[src/rtl/nl_vc_input_requester_pkg.sv]
// Shared router types: one-hot output port, flit layout and the error-flag bit map
// used by the input requester, the VC allocator and the crossbar.
package NL_package;

    localparam int NL_NP = 7;
    localparam int NL_DW = 32;

    typedef logic [NL_NP-1:0] output_port_t;

    typedef struct packed {
        logic [NL_DW-1:0] data;
        output_port_t     port;
    } flit_t;

    localparam int ERR_OVERFLOW = 0;
    localparam int ERR_NO_REQ   = 1;
    localparam int ERR_MULTI    = 2;
    localparam int ERR_W        = 3;

endpackage

[src/rtl/nl_vc_input_requester_fifo.sv]
// Synchronous single-clock FIFO holding the flits of one virtual channel.
// A pop frees its slot at the same edge, so push+pop on a full FIFO is accepted.
module nl_vc_fifo #(
    parameter int W     = 39,
    parameter int DEPTH = 4
) (
    input  logic                     clk,
    input  logic                     rst,
    input  logic                     push,
    input  logic                     pop,
    input  logic [W-1:0]             din,
    output logic [W-1:0]             head,
    output logic                     empty,
    output logic                     full,
    output logic [$clog2(DEPTH):0]   count
);

    localparam int AW = $clog2(DEPTH);
    localparam int CW = AW + 1;

    logic [W-1:0]  mem [DEPTH];
    logic [AW-1:0] wr_ptr;
    logic [AW-1:0] rd_ptr;
    logic [CW-1:0] cnt;
    logic          do_push;
    logic          do_pop;

    assign empty   = (cnt == '0);
    assign full    = (cnt == CW'(DEPTH));
    assign count   = cnt;
    assign head    = mem[rd_ptr];
    assign do_pop  = pop && !empty;
    assign do_push = push && (!full || do_pop);

    // Pointers are AW bits wide, so DEPTH being a power of two makes them wrap for free.
    always_ff @(posedge clk) begin
        if (rst) begin
            wr_ptr <= '0;
            rd_ptr <= '0;
            cnt    <= '0;
        end else begin
            if (do_push) wr_ptr <= wr_ptr + AW'(1);
            if (do_pop)  rd_ptr <= rd_ptr + AW'(1);
            cnt <= cnt + CW'(do_push) - CW'(do_pop);
        end
    end

    // NOTE: storage is deliberately not reset; the pointers and count define which entries are valid.
    always_ff @(posedge clk) begin
        if (do_push) mem[wr_ptr] <= din;
    end

endmodule

[src/rtl/nl_vc_input_requester.sv]
// Input-port VC buffering: per-VC FIFOs, allocator request/port presentation,
// grant-driven pop with registered crossbar flit, upstream credit and sticky error flags.
module nl_vc_input_requester
    import NL_package::*;
#(
    parameter int NP    = NL_NP,
    parameter int NV    = 2,
    parameter int DEPTH = 4,
    parameter int DW    = NL_DW
) (
    input  logic                     clk,
    input  logic                     rst,
    input  logic                     flit_in_valid,
    input  logic [$clog2(NV)-1:0]    flit_in_vc,
    input  logic [DW-1:0]            flit_in_data,
    input  logic [NP-1:0]            flit_in_port,
    output logic [NV-1:0]            req,
    output logic [NV-1:0][NP-1:0]    output_port,
    input  logic [NV-1:0]            grant,
    output logic                     flit_out_valid,
    output logic [DW-1:0]            flit_out_data,
    output logic [NP-1:0]            flit_out_port,
    output logic                     credit_out_valid,
    output logic [$clog2(NV)-1:0]    credit_out_vc,
    output logic [ERR_W-1:0]         err
);

    localparam int VW = $clog2(NV);
    localparam int FW = DW + NP;
    localparam int CW = $clog2(DEPTH) + 1;

    logic [FW-1:0] head [NV];
    logic [CW-1:0] count [NV];
    logic [NV-1:0] empty;
    logic [NV-1:0] full;
    logic [NV-1:0] push;
    logic [NV-1:0] pop;

    logic [NV-1:0] valid_grant;
    logic [VW-1:0] pop_idx;
    logic          pop_any;
    logic [FW-1:0] pop_flit;
    logic [ERR_W-1:0] err_set;

    for (genvar v = 0; v < NV; v++) begin : g_vc
        assign push[v] = flit_in_valid && (flit_in_vc == VW'(v));

        nl_vc_fifo #(
            .W     (FW),
            .DEPTH (DEPTH)
        ) u_fifo (
            .clk   (clk),
            .rst   (rst),
            .push  (push[v]),
            .pop   (pop[v]),
            .din   ({flit_in_data, flit_in_port}),
            .head  (head[v]),
            .empty (empty[v]),
            .full  (full[v]),
            .count (count[v])
        );
    end

    // Requests and ports come only from registered FIFO state, so a grant never loops back into req.
    always_comb begin
        req         = '0;
        output_port = '0;
        for (int v = 0; v < NV; v++) begin
            req[v] = !empty[v];
            if (count[v] != '0) output_port[v] = head[v][NP-1:0];
        end
    end

    // Lowest-index requested grant wins; a multi-hot grant still pops exactly one VC.
    always_comb begin
        valid_grant = grant & req;
        pop_any     = |valid_grant;
        pop_idx     = '0;
        pop         = '0;
        for (int v = NV - 1; v >= 0; v--) begin
            if (valid_grant[v]) pop_idx = VW'(v);
        end
        if (pop_any) pop[pop_idx] = 1'b1;
        pop_flit = head[pop_idx];
    end

    // A simultaneous pop on the target VC frees a slot, so only a push without it overflows.
    always_comb begin
        err_set               = '0;
        err_set[ERR_OVERFLOW] = flit_in_valid && full[flit_in_vc] && !pop[flit_in_vc];
        err_set[ERR_NO_REQ]   = |(grant & ~req);
        err_set[ERR_MULTI]    = (grant & (grant - NV'(1))) != '0;
    end

    always_ff @(posedge clk) begin
        if (rst) begin
            flit_out_valid   <= 1'b0;
            flit_out_data    <= '0;
            flit_out_port    <= '0;
            credit_out_valid <= 1'b0;
            credit_out_vc    <= '0;
            err              <= '0;
        end else begin
            flit_out_valid   <= pop_any;
            credit_out_valid <= pop_any;
            if (pop_any) begin
                flit_out_data <= pop_flit[FW-1:NP];
                flit_out_port <= pop_flit[NP-1:0];
                credit_out_vc <= pop_idx;
            end
            err <= err | err_set;
        end
    end

endmodule
[config.mk]
export PLATFORM = ihp-sg13g2
export DESIGN_NAME = nl_vc_input_requester
export DESIGN_NICKNAME = d
export VERILOG_FILES = /design/src/rtl/nl_vc_input_requester_pkg.sv /design/src/rtl/nl_vc_input_requester_fifo.sv /design/src/rtl/nl_vc_input_requester.sv
export SDC_FILE = /design/constraint.sdc
export NUM_CORES = 1
export LEC_CHECK = 0
export BUFFER_PORTS_ARGS = -buffer_cell sg13g2_buf_4
export CORE_MARGIN = 24
export CORE_UTILIZATION = 35
export CTS_CLUSTER_SIZE = 5
export DETAILED_ROUTE_END_ITERATION = 8
export PLACE_DENSITY_LB_ADDON = 0.08
export SLEW_MARGIN = 20
export SYNTH_ARGS = -nofsm -noshare
export SYNTH_HDL_FRONTEND = slang
export SYNTH_SLANG_ARGS = --single-unit
[constraint.sdc]
create_clock -name clk -period 1.25 [get_ports clk]
set_input_delay 0.25 -clock clk [delete_from_list [all_inputs] [get_ports clk]]
set_output_delay 0.25 -clock clk [all_outputs]
set_load 0.02 [all_outputs]
[ihp-sg13g2_excerpts/config.mk]
# Excerpt of ihp-sg13g2/config.mk
# The design's config.mk overrides what is set with ?=.
export DONT_USE_CELLS += \
sg13g2_lgcp_1 \
sg13g2_sighold \
sg13g2_slgcp_1 \
sg13g2_dfrbp_2
export IO_PLACER_V ?= Metal2
export IO_PLACER_H ?= Metal3
export MIN_ROUTING_LAYER    ?= Metal2
export MAX_ROUTING_LAYER    ?= Metal5
[ihp-sg13g2_excerpts/tech.lef]
# Excerpt of ihp-sg13g2/lef/sg13g2_tech.lef
LAYER Metal1
  TYPE ROUTING ;
  DIRECTION HORIZONTAL ;
  PITCH 0.42 ;
  WIDTH 0.16 ;
END Metal1
LAYER Metal2
  TYPE ROUTING ;
  DIRECTION VERTICAL ;
  PITCH 0.48 ;
  WIDTH 0.20 ;
END Metal2
LAYER Metal3
  TYPE ROUTING ;
  DIRECTION HORIZONTAL ;
  PITCH 0.42 ;
  WIDTH 0.20 ;
END Metal3
LAYER Metal4
  TYPE ROUTING ;
  DIRECTION VERTICAL ;
  PITCH 0.48 ;
  WIDTH 0.20 ;
END Metal4
LAYER Metal5
  TYPE ROUTING ;
  DIRECTION HORIZONTAL ;
  PITCH 0.42 ;
  WIDTH 0.20 ;
END Metal5
# Excerpt of ihp-sg13g2/lef/sg13g2_stdcell.lef
SITE CoreSite
  CLASS CORE ;
  SIZE 0.48 BY 3.78 ;
END CoreSite
[ihp-sg13g2_excerpts/setRC.tcl]
# Excerpt of ihp-sg13g2/setRC.tcl
# Resistance in kohm and capacitance in pF, per um of wire. Final timing uses extracted values instead.
set_layer_rc -layer Metal2 -resistance 2.53519E-03 -capacitance 1.69121E-04
set_layer_rc -layer Metal3 -resistance 1.54329E-03 -capacitance 1.82832E-04
set_layer_rc -layer Metal4 -resistance 6.31424E-04 -capacitance 1.66454E-04
set_layer_rc -layer Metal5 -resistance 6.84051E-04 -capacitance 8.57431E-05
set_wire_rc -signal -resistance 2.07259E-03 -capacitance 1.73072E-04
set_wire_rc -clock -resistance 2.48603E-03 -capacitance 1.44812E-04
[ihp-sg13g2_excerpts/cells.lib]
/* An excerpt, not the whole library; the values are those that the flow read. It holds, for a
   selection of cell families, the type with the most instances after synthesis of the first run.
   Some cells of the worst setup path after layout of the first run are included. Some of that
   path's arcs have their delay table, in full. Of an arc's conditions, only those that set its
   delay on the path are kept. Further tables are examples, with their first few index points only.
   Everything else is left out. */
/* ihp-sg13g2/lib/sg13g2_stdcell_typ_1p20V_25C.lib */
library (sg13g2_stdcell_typ_1p20V_25C) {
  delay_model : table_lookup;
  capacitive_load_unit (1,pf);
  leakage_power_unit : "1pW";
  time_unit : "1ns";
  voltage_unit : "1V";
  input_threshold_pct_fall : 50;
  input_threshold_pct_rise : 50;
  nom_temperature : 25;
  nom_voltage : 1.2;
  output_threshold_pct_fall : 50;
  output_threshold_pct_rise : 50;
  slew_lower_threshold_pct_fall : 20;
  slew_lower_threshold_pct_rise : 20;
  slew_upper_threshold_pct_fall : 80;
  slew_upper_threshold_pct_rise : 80;
  operating_conditions (sg13g2_stdcell_typ_1p20V_25C) {
    process : 1;
    temperature : 25;
    voltage : 1.2;
  }
  power_lut_template (POWER_7x7ds1) {
    variable_1 : input_transition_time;
    variable_2 : total_output_net_capacitance;
  }
  lu_table_template (TIMING_DELAY_7x7ds1) {
    variable_1 : input_net_transition;
    variable_2 : total_output_net_capacitance;
  }
  power_lut_template (passive_POWER_7x1ds1) {
    variable_1 : input_transition_time;
  }
  cell (sg13g2_a21oi_1) {
    area : 9.072;
    cell_leakage_power : 114.477;
    pin (Y) {
      direction : "output";
      function : "!((A1*A2)+B1)";
    }
    pin (A1) {
      direction : "input";
      capacitance : 0.00301392;
    }
    pin (A2) {
      direction : "input";
      capacitance : 0.00304949;
    }
    pin (B1) {
      direction : "input";
      capacitance : 0.00287829;
    }
  }
  cell (sg13g2_buf_1) {
    area : 7.2576;
    cell_leakage_power : 110.317;
    pin (X) {
      direction : "output";
      function : "A";
    }
    pin (A) {
      direction : "input";
      capacitance : 0.00226339;
    }
  }
  cell (sg13g2_buf_4) {
    area : 14.5152;
    pin (X) {
      direction : "output";
      function : "A";
      timing () {
        related_pin : "A";
        timing_sense : positive_unate;
        timing_type : combinational;
        cell_fall (TIMING_DELAY_7x7ds1) {
          index_1 ("0.0186, 0.0966, 0.174, 0.3294, 0.6408, 1.263, 2.5074");
          index_2 ("0.001, 0.0936, 0.156, 0.2592, 0.432, 0.72, 1.2");
          values ( \
            "0.0624446, 0.126646, 0.162059, 0.219971, 0.3164, 0.47678, 0.744084", \
            "0.0998451, 0.165055, 0.200625, 0.258456, 0.354944, 0.515315, 0.782426", \
            "0.124525, 0.191821, 0.227359, 0.285247, 0.381483, 0.541902, 0.809068", \
            "0.159644, 0.231784, 0.267445, 0.325087, 0.421314, 0.581694, 0.848629", \
            "0.206049, 0.287523, 0.324136, 0.381138, 0.476863, 0.636349, 0.903047", \
            "0.260422, 0.356317, 0.393672, 0.451581, 0.546171, 0.704788, 0.970741", \
            "0.316414, 0.433542, 0.476436, 0.536923, 0.632485, 0.792146, 1.05667" \
          );
        }
      }
    }
    pin (A) {
      direction : "input";
      capacitance : 0.00370215;
    }
  }
  cell (sg13g2_dfrbpq_1) {
    area : 48.9888;
    cell_leakage_power : 510.516;
    pin (Q) {
      direction : "output";
      function : "IQ";
    }
    pin (CLK) {
      direction : "input";
      capacitance : 0.00276968;
      internal_power () {
        rise_power (passive_POWER_7x1ds1) {
          index_1 ("0.0186, 0.0966, 0.174");
          values ( \
            "0.0110468, 0.0106605, 0.0106869" \
          );
        }
      }
    }
    pin (D) {
      direction : "input";
      capacitance : 0.00141962;
    }
    pin (RESET_B) {
      direction : "input";
      capacitance : 0.00508666;
    }
    ff (IQ,IQN) {
      clear : "RESET_B'";
      clocked_on : "CLK";
      next_state : "D";
    }
  }
  cell (sg13g2_inv_1) {
    area : 5.4432;
    cell_leakage_power : 63.0032;
    pin (Y) {
      direction : "output";
      function : "!(A)";
    }
    pin (A) {
      direction : "input";
      capacitance : 0.00286745;
    }
  }
  cell (sg13g2_inv_2) {
    area : 7.2576;
    pin (Y) {
      direction : "output";
      function : "!(A)";
      timing () {
        related_pin : "A";
        timing_sense : negative_unate;
        timing_type : combinational;
        cell_rise (TIMING_DELAY_7x7ds1) {
          index_1 ("0.0186, 0.0966, 0.174, 0.3294, 0.6408, 1.263, 2.5074");
          index_2 ("0.001, 0.0468, 0.078, 0.1296, 0.216, 0.36, 0.6");
          values ( \
            "0.0178818, 0.0843021, 0.127549, 0.198992, 0.318416, 0.517816, 0.849262", \
            "0.0336635, 0.126716, 0.171697, 0.243441, 0.362913, 0.562381, 0.893961", \
            "0.0413265, 0.160105, 0.210484, 0.285225, 0.40538, 0.604393, 0.936297", \
            "0.0504743, 0.212087, 0.275556, 0.362528, 0.490817, 0.692684, 1.02415", \
            "0.0607632, 0.287058, 0.372857, 0.486796, 0.641531, 0.862875, 1.20346", \
            "0.0707555, 0.383972, 0.507, 0.661913, 0.86813, 1.14253, 1.5285", \
            "0.0768273, 0.504002, 0.678295, 0.903117, 1.18919, 1.56176, 2.05379" \
          );
        }
      }
    }
    pin (A) {
      direction : "input";
      capacitance : 0.00567488;
    }
  }
  cell (sg13g2_mux2_1) {
    area : 18.144;
    cell_leakage_power : 246.339;
    pin (X) {
      direction : "output";
      function : "(!S*A0)+(S*A1)";
      internal_power () {
        related_pin : "S";
        rise_power (POWER_7x7ds1) {
          index_1 ("0.0186, 0.0966");
          index_2 ("0.001, 0.0234");
          values ( \
            "0.00907677, 0.00945737", \
            "0.00898543, 0.00934673" \
          );
        }
      }
    }
    pin (A0) {
      direction : "input";
      capacitance : 0.00278055;
    }
    pin (A1) {
      direction : "input";
      capacitance : 0.00288461;
    }
    pin (S) {
      direction : "input";
      capacitance : 0.00505031;
    }
  }
  cell (sg13g2_mux4_1) {
    area : 38.1024;
    pin (X) {
      direction : "output";
      function : "(A0*(!S0*!S1))+(A1*(S0*!S1))+(A2*(!S0*S1))+(A3*(S0*S1))";
      timing () {
        related_pin : "S0";
        timing_sense : negative_unate;
        timing_type : combinational;
        when : "(A2 * !A3 * S1)";
        cell_fall (TIMING_DELAY_7x7ds1) {
          index_1 ("0.0186, 0.0966, 0.174, 0.3294, 0.6408, 1.263, 2.5074");
          index_2 ("0.001, 0.0234, 0.039, 0.0648, 0.108, 0.18, 0.3");
          values ( \
            "0.194835, 0.275779, 0.316005, 0.376246, 0.473544, 0.633285, 0.898353", \
            "0.234428, 0.315231, 0.355565, 0.416041, 0.513167, 0.672991, 0.938279", \
            "0.259685, 0.3404, 0.380296, 0.440952, 0.538142, 0.697789, 0.963171", \
            "0.296848, 0.377372, 0.417106, 0.477745, 0.574825, 0.734406, 0.999884", \
            "0.352369, 0.433161, 0.472763, 0.533236, 0.630368, 0.789764, 1.05485", \
            "0.432988, 0.514317, 0.554269, 0.61458, 0.711835, 0.871289, 1.13639", \
            "0.545097, 0.628162, 0.66899, 0.729649, 0.827378, 0.987331, 1.25271" \
          );
        }
      }
    }
    pin (A0) {
      direction : "input";
      capacitance : 0.0027824;
    }
    pin (A1) {
      direction : "input";
      capacitance : 0.00275974;
    }
    pin (A2) {
      direction : "input";
      capacitance : 0.00278105;
    }
    pin (A3) {
      direction : "input";
      capacitance : 0.00284281;
    }
    pin (S0) {
      direction : "input";
      capacitance : 0.00824878;
    }
    pin (S1) {
      direction : "input";
      capacitance : 0.00501805;
    }
  }
}
Cells and area after synthesis of the first run, for the excerpt's cell types --
Instances and area:
- dfrbpq_1 | count 374, area of all instances 18321.8 sq um
- mux2_1 | count 316, area of all instances 5733.5 sq um
- buf_1 | count 79, area of all instances 573.4 sq um
- mux4_1 | count 78, area of all instances 2972.0 sq um
- inv_1 | count 47, area of all instances 255.8 sq um
- a21oi_1 | count 46, area of all instances 417.3 sq um
- buf_4 | count 14, area of all instances 203.2 sq um
- inv_2 | count 1, area of all instances 7.3 sq um
- other types (25) | count 211, area of all instances 2336.9 sq um
- total | count 1166, area of all instances 30821.2 sq um

Cell delays on the worst setup path of the routed design of the first run --
With extracted wires. A load is pins plus wire; the timer also models wire resistance, so a delay can differ from the table's value at that load.
Launch: path type register to output, clock arrival at the launching flip-flop 0.3201 ns
Arc by arc:
- dfrbpq_2 | arc CLK->Q, transitions rise->rise, input wire delay 0.0000 ns, input slew 0.0226 ns, fanout 3, load 0.0637 pF, arc delay 0.2627 ns
- buf_16 | arc A->X, transitions rise->rise, input wire delay 0.0032 ns, input slew 0.1354 ns, fanout 6, load 0.0730 pF, arc delay 0.1193 ns
- mux4_1 | arc S0->X, transitions rise->fall, input wire delay 0.0041 ns, input slew 0.0363 ns, fanout 1, load 0.0113 pF, arc delay 0.2410 ns
- inv_2 | arc A->Y, transitions fall->rise, input wire delay 0.0002 ns, input slew 0.0628 ns, fanout 2, load 0.0124 pF, arc delay 0.0471 ns
- nor2_2 | arc B->Y, transitions rise->fall, input wire delay 0.0002 ns, input slew 0.0390 ns, fanout 1, load 0.0050 pF, arc delay 0.0306 ns
- buf_4 | arc A->X, transitions fall->fall, input wire delay 0.0000 ns, input slew 0.0288 ns, fanout 1, load 0.0260 pF, arc delay 0.0845 ns
End of the path: arrival time 1.1135 ns, required time 1.0000 ns, path slack -0.1135 ns

==> results of run 1 <==
cell usage in the layout, fill, tap and decap left out, types with 3 or more instances in the layout:
cell	synthesis	final
a21oi_1	46	45
a21oi_2	2	3
a221oi_1	42	42
and2_1	13	11
buf_1	79	75
buf_16	3	153
buf_2	26	26
buf_4	14	121
buf_8	9	51
dfrbpq_1	374	365
dfrbpq_2	0	9
inv_1	47	41
inv_2	1	8
mux2_1	316	316
mux4_1	78	78
nand2_1	45	42
nand2_2	1	4
nand3_1	8	8
nor2_1	27	23
nor2_2	0	4
nor2b_1	4	3
nor3_1	5	5
o21ai_1	6	6
tiehi	1	374
xnor2_1	5	5
where the power goes:
part / internal [mW] / switching (mW)
registers: 19.8 / 0.935
logic: 3.76 / 2.31
clock network: 11.2 / 4.47
per-stage QoR:
step,utilization,instance area (um^2),instances,hold slack (ps),setup slack [ps]
global route,0.497,42900,1835,81.5,-254
global placement,0.422,36400,1686,279,-85.2
floorplan,-,33500,1539,299,4.74
finish,0.497,42900,1835,121,-114
detailed placement,0.422,36500,1687,287,-297
CTS,0.478,41300,1804,95.6,-201
flip-flops by register name, summed over array words and instances (netlist names), named ones only:
register / cells
err: 3
g_vc.u_fifo.wr_ptr: 4
g_vc.u_fifo.count: 6
g_vc.u_fifo.mem: 312
flit_out_data: 32
g_vc.u_fifo.rd_ptr: 4
credit_out_vc: 1
flit_out_port: 7
credit_out_valid: 1
critical path, cell delays in order, from the launching register on:
cell and delay, ps:
dfrbpq_2 260, buf_16 120, mux4_1 240, inv_2 50, nor2_2 30, buf_4 80
cell families after synthesis:
| logic type | share of synthesized area |
|---|---|
| buffers and inverters | 0.0527 |
| multiplexers | 0.282 |
| flip-flops | 0.594 |
| XOR/XNOR | 0.00330 |
| other | 0.000235 |
| AND/OR/NAND/NOR | 0.0301 |
| AO/OA/AOI/OAI | 0.0368 |
area by class of cell:
| class | instances | area, um^2 |
|---|---|---|
| clock buffers | 97 | 4400 |
| clock inverters | 1 | 5.44 |
| fillers | 4605 | 43400 |
| inverters | 48 | 276 |
| multi-input cells | 612 | 10900 |
| flip-flops and latches | 374 | 18300 |
| tie cells | 374 | 2710 |
| repair buffers | 329 | 6280 |
per-layer routing:
layer   GRT usage  vias up  wire length (um)
Metal1          -     5563                 -
Metal2      0.154     4584             31600
Metal3      0.114       33             27900
Metal4          0        0               378
Metal5          0        -                 0
repair_timing:
action,4_1_cts,5_1_grt
setup buffers,19,32
cloned,0,0
gates resized for setup,44,107
pin swaps,7,23
setup endpoints to repair,135,350
worst max path at each step:
stage                                               end  slack (ps)  cells past startpoint
finish                                   output_port[0]        -110                      5
global placement    g_vc[0].u_fifo.mem[0][34]$_DFFE_PP_         -90                      8
CTS                                      output_port[0]        -200                      5
global route                             output_port[0]        -250                      5
floorplan           g_vc[1].u_fifo.mem[3][28]$_DFFE_PP_           5                      9
detailed placement  g_vc[0].u_fifo.mem[1][33]$_DFFE_PP_        -300                      9
Yosys cell counts, drive strengths merged:
| cell | number |
|---|---|
| nand3 | 8 |
| mux2 | 316 |
| nand3b | 1 |
| a21o | 1 |
| nor2b | 4 |
| and3 | 2 |
| dfrbpq | 374 |
| nand4 | 1 |
| nand2 | 46 |
| o21ai | 6 |
| nor2 | 27 |
| xor2 | 2 |
| nor3 | 7 |
| a221oi | 42 |
| inv | 48 |
| buf | 131 |
| tiehi | 1 |
| and2 | 13 |
| mux4 | 78 |
| or2 | 1 |
| nand2b | 2 |
| xnor2 | 5 |
| a21oi | 48 |
| a22oi | 1 |
| or3 | 1 |
==> results.md, run 1 <==
* Post-synthesis cell count at around 1,200
* Setup TNS at -1370 ps
* Grt total ovfl at 0
* Total track usage at 0.0662
* Mapped Area at 0.0308 mm^2
* Ant. Diodes at 0
* Worst slew pin tran at roughly 230 ps
* Initial Utilization at 0.357
* Maximum VDD drop at ~13,000 uV
* Detailed Route WL at 59.8 mm
* Maxcap violations at 0
* Total Power at 42.5 mW
* Outcome: complete, but fails checks
* Worst Path Arrival at about 1100 ps
* Clock Skew at 7.13 ps
* RSZ-0062 raised after global routing: true
* Startpoint types: register
* Setup ws final at -114 ps
* Die span in x at around 340 um
* Share of layout cells above drive strength 1 at 0.210
* Clock root buffer: buf_16
* Port Buf Inserts at 105
* I/O pins at 106
* Sequential-to-total area share from yosys stat at 0.594
* Crit path max fanout at 6
* Synth Area per Inst at 26.4 um^2
* Synth top area share at 0.594
* Post-synth top area cell: dfrbpq_1
* Final Cycle Share at 1.09
* Nets at 1,876
* TritonCTS Buffers at 92
* Largest cells by area after synthesis: dfrbpq_1, mux2_1, mux4_1
* Area Overhead vs Synth at 39.3%
* # Taps at 0
* Setup-failing EPs final at 40
* Routability cong. at 0.482
* Clock buffer depth at 3
* Post-DP HPWL at 43.8 mm
* Fmax at between 700 and 800 MHz
* Worst R2R Start: g_vc[0].u_fifo.count[2]$_SDFF_PP0_
* Hold Startpoint: rst
* First-pass GRT wire length at around 90 mm
* R2R Setup Slk at -30 ps
* Max-fanout violation count at 1
* Violations in the final reports: max-fanout violations, negative setup slack
* Slew HR at 0.909
* Hold path cells at 2
* Worst-Skew Late Latency at 320 ps
* Vias in the first global route at 11,404
* Hold Fails Final Rpt at 0
* Worst path required time at 1000 ps
* Post-CTS Hold Fix Bufs at 0
* Initial antenna violation count at 0
* Die ar. at 0.119 mm^2
* Core Region at 0.0863 mm^2
* Critical Path Sink Type: output port
* Hold endpoint: g_vc[1].u_fifo.rd_ptr[0]$_SDFFE_PP0P_
* Pleak at just over 3000 nW
* Clock sink count at 374
* Die H at approximately 340 um
* Htree depth at 4
* HP Class: input pin to register
* Final min period at ~1400 ps
* Reg clk slew, reported paths at 20 ps
* Yosys warnings at 1
* Cell Pwr Density at just under 1000 mW/mm^2
* Total number of vias at 10,180
* Drt pass-1 iters at 4
* Largest net degree at the start of global routing at 17
* Reg2reg end: g_vc[0].u_fifo.mem[3][37]$_DFFE_PP_
* Initial DRC count at roughly 300
* Residual DRC count at 0
* Count of cell types in the netlist at 33
* CTS tree: done
* Yosys reg bits at 374
* Crit path kind: register to output port
* Max-slew violations at 0
* DR WL/cell at 32.6 um
* Vias per cell at 5.55
* Antenna-violating nets left at 0
* Worst-case reg-to-reg path depth at 11
* Row Count at 77
Note: power is estimated with default switching activity, not from simulation.
==> run 2: changes to the inputs <==
==> constraint.sdc (replaced) <==
create_clock -name clk -period 1.5 [get_ports clk]
set_input_delay 0.3 -clock clk [delete_from_list [all_inputs] [get_ports clk]]
set_output_delay 0.3 -clock clk [all_outputs]
set_load 0.02 [all_outputs]
==> results.md, run 2 (synthesis results as in run 1) <==
* Setup-failing EPs final at 0
* Die H at ~340 um
* Crit path max fanout at 8
* Total Power at 34.8 mW
* Final Cycle Share at 0.932
* Worst Path Arrival at 1100 ps
* Detailed Route WL at 58.5 mm
* Placed Instances at 1,657
* CP peak stage delay at 260 ps
* Wl on Metal2 at 30.9 mm
* HP Class: input pin to register
* Final min period at 1400 ps
* Post-CTS Hold Fix Bufs at 0
* Clock buffer depth at 3
* Worst slew pin tran at 254 ps
* Final hold slack at around 170 ps
* Row Count at 77
* Worst path required time at 1200 ps
* CTS tree: done
* Clock sink count at 374
* TritonCTS Buffers at 92
* Commonest non-fill, non-tap cells in the layout: tiehi, dfrbpq_1, mux2_1, buf_4, buf_16
* Largest net degree at the start of global routing at 17
* Cell Pwr Density at 866 mW/mm^2
* Worst R2R Start: g_vc[0].u_fifo.count[1]$_SDFF_PP0_
* Vias per cell at about 5.6
* Worst-path cell chain: buf_8, mux4_1, inv_1, nor2_2, buf_4
* Clock Skew at slightly below 8 ps
* Metal4 wire length at between 100 and 150 um
* Worst-Skew Late Latency at 320 ps
* Drt pass-1 iters at 4
* Ant. Diodes at 0
* Initial Utilization at 0.357
* Reg clk slew, reported paths at about 20 ps
* Violations in the final reports: max-fanout violations
* Clock root buffer: buf_16
* First-pass GRT wire length at 87.6 mm
* Port Buf Inserts at 105
* CP top delay family: buffers and inverters
* Grt total ovfl at 0
* Placed cell area at 0.0356 mm^2
* Die span in x at 345 um
* Crit path kind: register to output port
* Critical Path Sink Type: output port
* Post-DP HPWL at 43.1 mm
* Core Region at 0.0863 mm^2
* Post-Layout Cell Count at around 1,800
* Max reg flops at 312
* Biggest regs: g_vc.u_fifo.mem (312), flit_out_data (32), flit_out_port (7)
* Fmax at 716 MHz
* I/O pins at roughly 110
* Max-slew violations at 0
* Residual DRC count at 0
* Htree depth at 4
* Slowest-stage cell, CP: mux4_1
* Vias in the first global route at 11,387
* Hold Fails Final Rpt at 0
* # Taps at 0
* Metal3 WL post-DR at 27.5 mm
* Initial antenna violation count at 0
* Hold Startpoint: rst
* DR WL/cell at between 30 and 40 um
* Initial DRC count at 352
* Routability cong. at 0.479
* Startpoint types: register
* Share of layout cells above drive strength 1 at 0.182
* Maxcap violations at 0
* Total track usage at 0.0655
* Die ar. at 0.119 mm^2
* Maximum VDD drop at 9380 uV
* Antenna-violating nets left at 0
* Max-fanout violation count at 1
* Total number of vias at approximately 10,000
* Area Overhead vs Synth at 30.4%
* Slew HR at 0.899
* Post-route cell area at 0.0402 mm^2
* Nets at 1,806
* Outcome: complete, but fails checks
* Commonest non-fill, non-tap cell in the layout: tiehi
* RSZ-0062 raised after global routing: true
* Bufs and invs on worst path at 3
* Pleak at 3220 nW
* Largest Register: g_vc.u_fifo.mem
==> run 2: cell count changes in the layout (fill, tap and decap cells not counted), sizes merged <==
cell,before,now
buf,426,356
==> run 2: layout make-up <==
class	instances	area [um^2]
Clock buffer	97	4400
Inverter	48	267
Timing Repair Buffer	259	3610
Fill cell	4782	46100
Clock inverter	1	5.44
Sequential cell	374	18300
Multi-Input combinational cell	612	10900
Tie cell	374	2710
==> run 2: repair_timing <==
item | CTS | global route
endpoints found under the setup margin | 14 | 88
resized for setup | 8 | 11
setup buffers | 1 | 9
endpoints found under the hold margin | 0 | 0
pin swaps | 0 | 3
==> run 2: worst paths after layout <==
kind                                         end  depth (start not counted)  slack [ps]
max reg2reg  g_vc[0].u_fifo.mem[0][23]$_DFFE_PP_                          8         150
max                               output_port[0]                          5         100
min reg2reg                    err[2]$_SDFF_PP0_                          2         280
min               flit_out_data[22]$_SDFFE_PP0P_                          2         170
==> run 2: layer usage <==
layer,GRT usage,vias up,part of all wire
Metal5,0,-,0
Metal3,0.113,28,0.47
Metal4,0,0,0.0024
Metal1,-,5423,-
Metal2,0.153,4506,0.53
==> run 2: power breakdown <==
part	switching, mW	internal (mW)
registers	0.779	16.5
logic	1.78	2.70
clock network	3.71	9.36
==> run 2: through the flow <==
stage / setup WS [ps] / TNS (ps) / utilization
after floorplan: 205 / 0 / -
after CTS: 6.00 / 0 / 0.464
after global routing: -2.38 / -3.98 / 0.466
after detailed placement: -47.8 / -1380 / 0.413
after global placement: -20.6 / -279 / 0.413
final: 102 / 0 / 0.466
==> run 3: changes to the inputs <==
--- a/config.mk
+++ b/config.mk
@@ -6,11 +6,11 @@
 export NUM_CORES = 1
 export LEC_CHECK = 0
 export BUFFER_PORTS_ARGS = -buffer_cell sg13g2_buf_4
-export CORE_MARGIN = 24
 export CORE_UTILIZATION = 35
 export CTS_CLUSTER_SIZE = 5
 export DETAILED_ROUTE_END_ITERATION = 8
 export PLACE_DENSITY_LB_ADDON = 0.08
+export REMOVE_ABC_BUFFERS = 1
 export SLEW_MARGIN = 20
 export SYNTH_ARGS = -nofsm -noshare
 export SYNTH_HDL_FRONTEND = slang
==> constraint.sdc (replaced) <==
create_clock -name clk -period 1.65 [get_ports clk]
set_input_delay 0.33 -clock clk [delete_from_list [all_inputs] [get_ports clk]]
set_output_delay 0.33 -clock clk [all_outputs]
set_load 0.02 [all_outputs]
==> results.md, run 3 (synthesis results as in run 1) <==
* Outcome: complete, but fails checks
* Violations in the final reports: max-fanout violations
* Hold Fails Final Rpt at 0
* Clock buffer depth at 3
* Clock power frac at 0.378
* Residual DRC count at 0
* Biggest regs: g_vc.u_fifo.mem (312), flit_out_data (32), flit_out_port (7)
* Detailed Route WL at between 50 and 60 mm
* TritonCTS Buffers at 92
* Initial Utilization at 0.353
* Slowest-stage cell, CP: nand3_1
* Die span in x at 332 um
* Largest net degree at the start of global routing at 17
* # Taps at 0
* Worst Path Arrival at 1730 ps
* Worst path required time at 1850 ps
* Maxcap violations at 0
* # fillers at between 4,000 and 5,000
* Max-fanout violation count at 1
* Post-DP HPWL at 42.0 mm
* Max reg flops at 312
* Reg clk slew, reported paths at 20 ps
* Crit path max fanout at 7
* Antenna-violating nets left at 0
* Slew HR at 0.899
* Vias in the first global route at ~11,000
* Net switching power figure at about 5.6 mW
* CP peak stage delay at ~250 ps
* Bufs and invs on worst path at 2
* Final hold slack at approximately 230 ps
* Nets at 1,787
* Cell Pwr Density at approximately 800 mW/mm^2
* Setup ws final at ~120 ps
* Wl on Metal2 at 28.6 mm
* HP Class: input pin to register
* Die ar. at 0.110 mm^2
* Port Buf Inserts at 105
* Fmax at 652 MHz
* Ant. Diodes at 0
* Clock root buffer: buf_16
* Pint at between 20 and 30 mW
* First-pass GRT wire length at ~85 mm
* Core Region at 0.0873 mm^2
* I/O pins at 106
* Area Overhead vs Synth at 28.9%
* Htree depth at 4
* CP top delay family: simple AND/OR/NAND/NOR gates
* Combinational group share of total power at 0.125
* Maximum VDD drop at 11,300 uV
* Worst slew pin tran at between 200 and 300 ps
* Sequential Power Share at 0.497
* Clock sink count at 374
* RSZ-0062 raised after global routing: false
* Row Count at 78
* Grt total ovfl at 0
* Largest Register: g_vc.u_fifo.mem
* Clock Skew at approximately 9.7 ps
* Total number of vias at slightly below 10,000
* CTS tree: done
* Initial antenna violation count at 0
* Metal4 wire length at about 380 um
* Initial DRC count at 279
* Die H at ~330 um
* Commonest non-fill, non-tap cells in the layout: tiehi, dfrbpq_1, mux2_1, buf_4, buf_16
* Worst-path cell chain: nor3_2, o21ai_1, a21oi_2, nand3_1, buf_8, buf_1, mux2_1
* Max-slew violations at 0
* Vias per cell at 5.66
* Setup Buffers After CTS at 0
* Share of layout cells above drive strength 1 at 0.168
* Startpoint types: register
* Sw Share at 0.179
* Pleak at ~3300 nW
* Setup-failing EPs final at 0
* Commonest non-fill, non-tap cell in the layout: tiehi
* Routability cong. at 0.481
* Metal3 WL post-DR at 27.5 mm
* Drt pass-1 iters at 5
* Worst-Skew Late Latency at around 320 ps
* DR WL/cell at 32.3 um
* Final Cycle Share at 0.929
* Place WS at around 87 ps
* Total track usage at 0.0676
* Crit path kind: register to register
* Final min period at 1530 ps
* Critical Path Sink Type: register
==> run 3: changes by cell type in the layout (fill, tap and decap cells not counted) <==
cell | before | now
buf_16 | 99 | 97
buf_2 | 39 | 33
buf_4 | 128 | 133
buf_8 | 40 | 24
dfrbpq_1 | 371 | 373
dfrbpq_2 | 3 | 1
inv_1 | 46 | 48
inv_2 | 3 | 1
nor2_1 | 23 | 27
nor2_2 | 4 | 0
==> run 3: repair_timing <==
action / in CTS / in global routing
gates resized for setup: 2 / 1
pin swaps: 0 / 0
setup endpoints to repair: 4 / 5
gates cloned: 0 / 0
hold buffers: 0 / 0
==> run 3: per-layer routing <==
layer,track usage,part of all wire,up-vias
Metal1,-,-,5377
Metal2,0.153,0.51,4466
Metal3,0.120,0.49,36
Metal4,0,0.0067,0
Metal5,0,0,-
==> run 3: worst paths after layout <==
check / startpoint / to / slack, ps / cells after the start
min: grant[1] / err[2]$_SDFF_PP0_ / 230 / 3
min reg2reg: err[2]$_SDFF_PP0_ / err[2]$_SDFF_PP0_ / 300 / 2
max: g_vc[0].u_fifo.count[1]$_SDFF_PP0_ / g_vc[1].u_fifo.mem[0][22]$_DFFE_PP_ / 120 / 7
max reg2reg: g_vc[0].u_fifo.count[1]$_SDFF_PP0_ / g_vc[1].u_fifo.mem[0][22]$_DFFE_PP_ / 120 / 7
==> run 3: worst min-delay path, stage by stage <==
cell and delay, ps:
buf_4 80, a21oi_1 70, nor2_1 40
==> run 3: power groups by stage <==
stage / sequential (mW) / combinational [mW] / clock [mW]
finish: 15.6 / 3.95 / 11.9
detailed placement: 15.8 / 4.00 / 0
CTS: 15.7 / 4.03 / 12.0
floorplan: 15.7 / 2.63 / 0
global placement: 15.8 / 4.00 / 0
global route: 15.8 / 4.33 / 12.4
==> run 3: area by class of cell <==
| type | instances | area (um^2) | share of cell area |
|---|---|---|---|
| Inverter | 48 | 263 | 0.00662 |
| Timing Repair Buffer | 240 | 3160 | 0.0795 |
| Multi-Input combinational cell | 612 | 10900 | 0.274 |
| Clock buffer | 97 | 4400 | 0.111 |
| Tie cell | 374 | 2710 | 0.0683 |
| Sequential cell | 374 | 18300 | 0.461 |
| Clock inverter | 1 | 5.44 | 0.000137 |
==> run 3: stage by stage <==
step                instances  instance area, um^2   util  power [mW]  setup TNS [ps]
global placement         1648                35300  0.405        19.8               0
CTS                      1746                39700  0.455        31.7               0
global route             1746                39700  0.455        32.6               0
finish                   1746                39700  0.455        31.5               0
floorplan                1408                32200      -        18.4         -198740
detailed placement       1648                35300  0.405        19.8               0
